File: src/rtl/altusoc_pkg.sv
// Shared constants for the altusoc Wishbone blocks: default bus widths and
// the arbiter state encoding.
package altusoc_pkg;

  localparam int WB_AW = 32;
  localparam int WB_DW = 32;

  // state    | meaning
  // ST_IDLE  | no owner, arbitrate between requesting masters
  // ST_BUSY  | owner holds cyc, slave signals muxed from owner
  // ST_ABORT | one-cycle abort after watchdog expiry, err to owner
  localparam logic [1:0] ST_IDLE  = 2'd0;
  localparam logic [1:0] ST_BUSY  = 2'd1;
  localparam logic [1:0] ST_ABORT = 2'd2;

endpackage

File: src/rtl/altusoc_wb_watchdog.sv
// Bus access watchdog: counts strobed cycles without a response and flags
// expiry on the cycle the count would pass TIMEOUT-1.
module altusoc_wb_watchdog #(
  parameter int TIMEOUT = 255
) (
  input  logic i_clk,
  input  logic i_rst,
  input  logic clr,
  input  logic en,
  output logic expire
);

  localparam int CW = $clog2(TIMEOUT + 1);
  localparam logic [CW-1:0] LAST = CW'(TIMEOUT - 1);

  logic [CW-1:0] cnt_q;
  logic [CW-1:0] cnt_d;

  // Clear has priority over counting; the count holds when not enabled.
  always_comb begin
    cnt_d = cnt_q;
    if (clr)
      cnt_d = '0;
    else if (en)
      cnt_d = cnt_q + 1'b1;
  end

  // Counter register.
  always_ff @(posedge i_clk) begin
    if (i_rst)
      cnt_q <= '0;
    else
      cnt_q <= cnt_d;
  end

  assign expire = en & (cnt_q == LAST);

endmodule

File: src/rtl/altusoc_wb_arb.sv
// Two-master Wishbone classic arbiter, round-robin on ties, grant held for
// the owner's whole cyc, with a watchdog that aborts unanswered accesses.
module altusoc_wb_arb
  import altusoc_pkg::*;
#(
  parameter int AW      = WB_AW,
  parameter int DW      = WB_DW,
  parameter int TIMEOUT = 255
) (
  input  logic            i_clk,
  input  logic            i_rst,
  input  logic [AW-1:0]   i_m0_adr,
  input  logic [DW-1:0]   i_m0_dat,
  input  logic [DW/8-1:0] i_m0_sel,
  input  logic            i_m0_we,
  input  logic            i_m0_cyc,
  input  logic            i_m0_stb,
  output logic [DW-1:0]   o_m0_rdt,
  output logic            o_m0_ack,
  output logic            o_m0_err,
  input  logic [AW-1:0]   i_m1_adr,
  input  logic [DW-1:0]   i_m1_dat,
  input  logic [DW/8-1:0] i_m1_sel,
  input  logic            i_m1_we,
  input  logic            i_m1_cyc,
  input  logic            i_m1_stb,
  output logic [DW-1:0]   o_m1_rdt,
  output logic            o_m1_ack,
  output logic            o_m1_err,
  output logic [AW-1:0]   o_s_adr,
  output logic [DW-1:0]   o_s_dat,
  output logic [DW/8-1:0] o_s_sel,
  output logic            o_s_we,
  output logic            o_s_cyc,
  output logic            o_s_stb,
  input  logic [DW-1:0]   i_s_rdt,
  input  logic            i_s_ack,
  input  logic            i_s_err,
  output logic [1:0]      o_grant,
  output logic            o_timeout
);

  logic [1:0] state_q, state_d;
  logic       owner_q, owner_d;
  logic       last_q, last_d;

  logic req0, req1;
  logic own_cyc, own_stb;
  logic busy, abort, resp;
  logic wd_clr, wd_en, wd_expire;

  assign req0    = i_m0_cyc & i_m0_stb;
  assign req1    = i_m1_cyc & i_m1_stb;
  assign own_cyc = owner_q ? i_m1_cyc : i_m0_cyc;
  assign own_stb = owner_q ? i_m1_stb : i_m0_stb;
  assign busy    = (state_q == ST_BUSY);
  assign abort   = (state_q == ST_ABORT);
  assign resp    = i_s_ack | i_s_err;

  // Clearing throughout IDLE guarantees a zero count on entry to BUSY.
  assign wd_clr = ~busy | resp;
  assign wd_en  = busy & own_cyc & own_stb & ~resp;

  altusoc_wb_watchdog #(
    .TIMEOUT (TIMEOUT)
  ) u_watchdog (
    .i_clk  (i_clk),
    .i_rst  (i_rst),
    .clr    (wd_clr),
    .en     (wd_en),
    .expire (wd_expire)
  );

  // Next-state: arbitrate in IDLE, hold grant in BUSY, single-cycle ABORT.
  always_comb begin
    state_d = state_q;
    owner_d = owner_q;
    last_d  = last_q;
    case (state_q)
      ST_IDLE: begin
        if (req0 | req1) begin
          owner_d = (req0 & req1) ? ~last_q : req1;
          last_d  = owner_d;
          state_d = ST_BUSY;
        end
      end
      ST_BUSY: begin
        if (wd_expire)
          state_d = ST_ABORT;
        else if (!own_cyc)
          state_d = ST_IDLE;
      end
      ST_ABORT: state_d = ST_IDLE;
      default:  state_d = ST_IDLE;
    endcase
  end

  // State, owner and round-robin history registers.
  always_ff @(posedge i_clk) begin
    if (i_rst) begin
      state_q <= ST_IDLE;
      owner_q <= 1'b0;
      last_q  <= 1'b1;
    end else begin
      state_q <= state_d;
      owner_q <= owner_d;
      last_q  <= last_d;
    end
  end

  assign o_s_adr = owner_q ? i_m1_adr : i_m0_adr;
  assign o_s_dat = owner_q ? i_m1_dat : i_m0_dat;
  assign o_s_sel = owner_q ? i_m1_sel : i_m0_sel;
  assign o_s_we  = owner_q ? i_m1_we  : i_m0_we;
  assign o_s_cyc = busy & own_cyc;
  assign o_s_stb = busy & own_stb;

  assign o_m0_rdt = i_s_rdt;
  assign o_m1_rdt = i_s_rdt;

  // Slave responses reach only the owner and only in BUSY; late ones in
  // ABORT are dropped in favour of the timeout error.
  assign o_m0_ack = busy & i_s_ack & ~owner_q;
  assign o_m1_ack = busy & i_s_ack &  owner_q;
  assign o_m0_err = ~owner_q & ((busy & i_s_err) | abort);
  assign o_m1_err =  owner_q & ((busy & i_s_err) | abort);

  assign o_grant   = (busy | abort) ? (owner_q ? 2'b10 : 2'b01) : 2'b00;
  assign o_timeout = abort;

endmodule

File: config.mk
export PLATFORM = ihp-sg13g2
export DESIGN_NAME = altusoc_wb_arb
export DESIGN_NICKNAME = d
export VERILOG_FILES = /design/src/rtl/altusoc_pkg.sv /design/src/rtl/altusoc_wb_watchdog.sv /design/src/rtl/altusoc_wb_arb.sv
export SDC_FILE = /design/constraint.sdc
export NUM_CORES = 1
export LEC_CHECK = 0
export ABC_AREA = 1
export BUFFER_PORTS_ARGS = -buffer_cell sg13g2_buf_2
export CAP_MARGIN = 40
export CORE_MARGIN = 22
export CORE_UTILIZATION = 35
export CTS_BUF_LIST = sg13g2_buf_8
export DETAILED_ROUTE_END_ITERATION = 16
export GPL_TIMING_DRIVEN = 0
export HOLD_SLACK_MARGIN = 0.03
export PLACE_DENSITY_LB_ADDON = 0.1
export SLEW_MARGIN = 10
export SYNTH_ARGS = -nofsm -noshare
export SYNTH_HDL_FRONTEND = slang
export SYNTH_HIERARCHICAL = 1
export SYNTH_SLANG_ARGS = --single-unit
File: constraint.sdc
create_clock -name i_clk -period 3.45 [get_ports i_clk]
set_input_delay 0.69 -clock i_clk [delete_from_list [all_inputs] [get_ports i_clk]]
set_output_delay 0.69 -clock i_clk [all_outputs]
set_load 0.05 [all_outputs]
==> impl_metrics.ini, run 1 <==
[status]
status = completed

[clock_tree]
hold_buffers = 0
cts_tree = done
clk_pin_slew_ns = 0.03
cts_resized = 0
cts.sinks = 12
numCtsBuffers = 3
insertion_delay_ns = 0.12
htree_levels = 1
clk_path_buf_depth = 2
cts_root_buf = buf_8
postCtsSetupRepairBufs = 0

[grt]
antenna_found_initial = 0
track_usage_pct = 11.7
grt_pass1_vias = 2555
grt_max_degree = 9
grt_overflow = 0
grt_pass1_wl_mm = 23.6

[routing]
vias = 2542
drt_iter0_drc = 118
wl_per_cell_um = 32.6
vias_per_cell = 4.68
drc = 0
drt-total-wl_mm = 17.7
firstDrtPassIters = 4
final_antenna_net_count = 0

[yosys]
synth_ff_type = dfrbpq_1
synth_xor_xnor_area_share_pct = 0
synth_comb_area_leader = multiplexers
ys_top_cells_by_area = mux2_1, dfrbpq_1, buf_1
synth_mux_area_share_pct = 39.3
synth_area_per_cell_sq_um = 13.5
yosys.area_share.simple_pct = 16.1
synth_top_area_cell = mux2_1
syn-cell-area_sq_um = 3180
yosysWarnings = 4
synth_top_area_share_pct = 39.3
synth-compound-area-share_pct = 2.00
yosys.cell_count.top_type = mux2_1
syn-instance-count = 235
ys_top_cells_by_count = mux2_1, buf_1, nand2_1, nor2_1, dfrbpq_1
synth_cell_types = 25
synth_seq_cells = 12
yosysSeqAreaShare_pct = 18.5

[placement]
dpl-instance-area_sq_um = 5920
hpwl_mm = 16.8
place_worst_setup_slack_ns = 1.45
port_buffers = 287
gp_congestion = 0.720

[sta]
finalHoldViolCount = 0
min_period_ns = 2.14
drv_fanout = 0
clock_skew_ns = 0.00108
report.final.slew_viol_count = 0
slew_headroom_pct = 88.4
whs_ns = 0.294
worst_slew_pin_slew_ns = 0.291
fmax_mhz = 468
finalSetupTns_ns = 0
setup_viol = 0
post-route-period-util_pct = 61.9
fin_ws_ns = 1.31
rsz0062_at_grt = false

[setup_path]
cpLargestDelayFamily = buffers and inverters
slowest_stage = buf_1
crit_buf_inv = 6
critPathKind = reg2out
arrival_ns = 1.45
cp-end-kind = output port
rr_worst_depth = 11
worstPathRequired_ns = 2.76
worst-path-stages = 7
crit_chain = buf_8, buf_16, buf_1, buf_8, buf_1, mux2_1, buf_2
critPathMaxStageDelay_ns = 0.25
cp-start-kind = flop
crit_path_max_fanout = 8

[final_layout]
regArea_sq_um = 588
nFillCells = 499
area_growth_pct = 88.1
fin_nets = 723
multi_input_area_sq_um = 1830
antennaDiodeCount = 0
final_area_sq_um = 5990
drive_gt1_share_pct = 56.7

[floorplan]
fp.coreArea_sq_um = 8980
rows = 25
die_area_sq_um = 19400
tap_cells = 0
io_pins = 320
dieWidth_um = 139
die_h_um = 139
start_util_pct = 35.4

[power]
vdd_drop_max_mv = 1.61
p_leak_nw = 234
p_total_mw = 0.718
powerDensity_nw_per_um2 = 120

[job]
max_cap_violations = 0

[worst_hold_path]
hold_path.class = reg2reg
whs_path_depth = 2
==> state kept, by name (all words and copies together) (netlist names) <==
register and flops:
owner_q 1, u_watchdog/cnt_q 8, last_q 1, state_q 2
==> area by class of cell <==
cell class                      instances  area share [%]
Tie cell                               12            1.45
Buffer                                 73            11.4
Inverter                               12            1.21
Multi-Input combinational cell        136            30.5
Sequential cell                        12            9.82
Clock buffer                            3            1.18
Timing Repair Buffer                  295            44.5
==> report_power, final <==
group	internal (mW)	switching [mW]	total, mW
combinational	0.166	0.265	0.431
clock	0.0640	0.0310	0.0951
sequential	0.191	0.00114	0.192
==> tightest hold or removal path: stages (launching register included) <==
cell	delay [ns]
dfrbpq_1	0.17
inv_1	0.03
a21oi_1	0.05
==> per-layer routing <==
layer   wire length (um)  track usage, %  vias up
Metal1                 -               -     1333
Metal2              9800            29.8     1175
Metal3              7730            18.5       34
Metal4               154               0        0
Metal5                 0               0        -
==> cell families (layout without fill, tap and decap cells) <==
logic type             Yosys count  in the layout
other                            2             12
and+or+nand+nor                 60             60
muxes                           69             69
AOI/OAI and AO/OA                7              7
buffers and inverters           85            383
DFF                             12             12
==> path summary, 6_finish.rpt <==
kind | start | to | slack (ns)
worst max register to register | owner_q | u_watchdog/cnt_q[7] | 1.91
worst min register to register | u_watchdog/cnt_q[5] | u_watchdog/cnt_q[5] | 0.29
worst min-delay path | u_watchdog/cnt_q[5] | u_watchdog/cnt_q[5] | 0.29
worst max-delay path | owner_q | o_s_adr[23] | 1.31
==> through the flow <==
stage | instances | utilization [%]
4_1_cts | 543 | 66.7
5_1_grt | 543 | 66.7
2_1_floorplan | 245 | -
3_5_place_dp | 540 | 65.9
6_report | 543 | 66.7
3_3_place_gp | 532 | 65.2
==> cell usage in the layout, fill, tap and decap left out, drive strengths merged <==
master and n:
nor2b 3, and3 1, tiehi 12, nand3 4, a21oi 6, o21ai 1, nor3 9, mux2 69
and2 2, nor2 16, dfrbpq 12, inv 12, nand2b 2, nand2 21, buf 371, nand4 2
Power figures use the tool's default switching activity.
==> run 2: changes to the inputs <==
--- a/config.mk
+++ b/config.mk
@@ -5,11 +5,11 @@
 export SDC_FILE = /design/constraint.sdc
 export NUM_CORES = 1
 export LEC_CHECK = 0
-export ABC_AREA = 1
+export ABC_AREA = 0
 export BUFFER_PORTS_ARGS = -buffer_cell sg13g2_buf_2
 export CAP_MARGIN = 40
 export CORE_MARGIN = 22
-export CORE_UTILIZATION = 35
+export CORE_UTILIZATION = 29
 export CTS_BUF_LIST = sg13g2_buf_8
 export DETAILED_ROUTE_END_ITERATION = 16
 export GPL_TIMING_DRIVEN = 0
==> constraint.sdc (replaced) <==
create_clock -name i_clk -period 1.75 [get_ports i_clk]
set_input_delay 0.35 -clock i_clk [delete_from_list [all_inputs] [get_ports i_clk]]
set_output_delay 0.35 -clock i_clk [all_outputs]
set_load 0.05 [all_outputs]
==> run 2 against run 1 <==
Against the previous run: clock skew hardly changed; non-clock buffer count is 2 higher; critical path depth stayed put; core utilization is 10 points lower; hold slack better by 0.035 ns; combinational power is 99% higher; count of clock-buffer cells in the layout stayed put; global-route usage is 1.8 points lower; critical endpoint is now o_s_dat[20].
==> impl_metrics.ini, run 2 <==
[status]
status = completed

[power]
powerDensity_nw_per_um2 = 236
vdd_drop_max_mv = 2.96
p_leak_nw = 336

[floorplan]
rows = 27
dieWidth_um = 149
die_area_sq_um = 22200
tap_cells = 0
fp.coreArea_sq_um = 10700
io_pins = 320
start_util_pct = 30.0
die_h_um = 149

[clock_tree]
hold_buffers = 0
numCtsBuffers = 3
htree_levels = 1
cts.sinks = 12
cts_tree = done
insertion_delay_ns = 0.12
clk_pin_slew_ns = 0.03
cts_root_buf = buf_8
postCtsSetupRepairBufs = 0
clk_path_buf_depth = 2

[sta]
drv_fanout = 0
setup_viol = 0
whs_ns = 0.329
post-route-period-util_pct = 94.3
slew_headroom_pct = 89.6
worst_slew_pin_slew_ns = 0.262
min_period_ns = 1.65
finalSetupTns_ns = 0
finalHoldViolCount = 0
fmax_mhz = 606
fin_ws_ns = 0.0992
report.final.slew_viol_count = 0
rsz0062_at_grt = false
clock_skew_ns = 0.00105

[final_layout]
final_common_cell = buf_2
reg.largest.list = u_watchdog/cnt_q: 8 flops, state_q: 2 flops
final_util_pct = 56.3
antennaDiodeCount = 0
area_growth_pct = 87.6
drive_gt1_share_pct = 56.6
top_register = u_watchdog/cnt_q
layout_common_cells = buf_2, buf_1, mux2_1
largest_reg_flops = 8
fin_nets = 717
nFillCells = 643

[yosys]
synth_seq_cells = 12
synth_area_per_cell_sq_um = 14.0
synth_top_area_cell = mux2_1
yosys.cell_count.top_type = mux2_1
ys_top_cells_by_area = mux2_1, dfrbpq_1, buf_1
synth_xor_xnor_area_share_pct = 1.81
yosysSeqAreaShare_pct = 18.3
yosys.area_share.simple_pct = 13.6
syn-instance-count = 229
ys_top_cells_by_count = mux2_1, buf_1, dfrbpq_1, nor2_1, a21oi_1
synth_cell_types = 29
synth_ff_type = dfrbpq_1
synth_mux_area_share_pct = 40.3
syn-cell-area_sq_um = 3200
synth-compound-area-share_pct = 4.30
synth_top_area_share_pct = 39.6
synth_comb_area_leader = multiplexers
yosysWarnings = 4

[setup_path]
cp-start-kind = flop
critPathMaxStageDelay_ns = 0.20
slowest_stage = buf_1
r2r_slack_ns = 0.20
r2r_start = owner_q
arrival_ns = 1.30
cpMostUsedCell = buf_8
cp-end-kind = output port
startpoint = owner_q
critPathKind = reg2out
crit_path_max_fanout = 8
worstPathRequired_ns = 1.40
crit_chain = buf_8, buf_8, buf_1, buf_8, buf_1, mux2_1, buf_2

[job]
max_cap_violations = 0

[routing]
drt_iter0_drc = 104
drt-total-wl_mm = 18.0
vias = 2495
final_antenna_net_count = 0
wl_per_cell_um = 33.5
vias_per_cell = 4.65
firstDrtPassIters = 4
drc = 0

[worst_hold_path]
holdCritStartpoint = u_watchdog/cnt_q[5]
hold_path.class = reg2reg

[placement]
hpwl_mm = 16.9
place_worst_setup_slack_ns = 0.150
gp_congestion = 0.720
port_buffers = 287

[grt]
grt_pass1_wl_mm = 22.8
track_usage_pct = 9.92
grt_overflow = 0
antenna_found_initial = 0
grt_pass1_vias = 2322
grt_max_degree = 9
[run 2: metal layers]
layer / vias to the layer above / wire [um] / global-route usage (%) / part of all wire [%]
Metal2: 1134 / 9630 / 24.8 / 53
Metal5: - / 0 / 0 / 0
Metal3: 26 / 8150 / 15.6 / 45
Metal4: 0 / 226 / 0.380 / 1.3
Metal1: 1335 / - / - / -
[run 2: worst max-delay path: cells and delay by family (launching register included)]
family | cells | cell delay [ns]
buffers and inverters | 6 | 0.80
multiplexers | 1 | 0.20
flip-flops | 1 | 0.18
[run 2: report_power, final]
group	switching, mW	total [mW]	internal, mW
clock	0.0605	0.187	0.126
sequential	0.00232	0.378	0.375
combinational	0.526	0.856	0.330
total	0.589	1.42	0.831
[run 2: final timing paths]
check	end	depth (start not counted)
worst min-delay path	u_watchdog/cnt_q[5]	2
worst max-delay path	o_s_dat[20]	7
worst min register to register	u_watchdog/cnt_q[5]	2
worst max register to register	u_watchdog/cnt_q[6]	9
[run 2: what timing repair did]
action                     4_1_cts  5_1_grt
hold endpoints to repair         0        0
setup endpoints to repair        0        8
gates resized for setup          0        1
[run 2: cell type report]
cell class,instances,area [sq um],area share (%)
Inverter,6,32.7,0.543
Timing Repair Buffer,295,2660,44.3
Clock buffer,3,70.8,1.18
Tie cell,12,87.1,1.45
Multi-Input combinational cell,134,1920,32.0
Buffer,75,646,10.7
Sequential cell,12,588,9.78
[run 2: cell families after synthesis]
group,count (synthesis)
other,2
xor gates and xnor gates,4
DFF,12
and+or+nand+nor,44
AOI/OAI and AO/OA,15
muxes,71
buffers and inverters,81
[run 2: through the flow]
stage,power [mW],area (sq um),instances
after floorplan,0.930,3280,239
after global placement,1.23,5880,526
after detailed placement,1.24,5940,534
after CTS,1.43,6010,537
after global routing,1.47,6010,537
final,1.42,6010,537
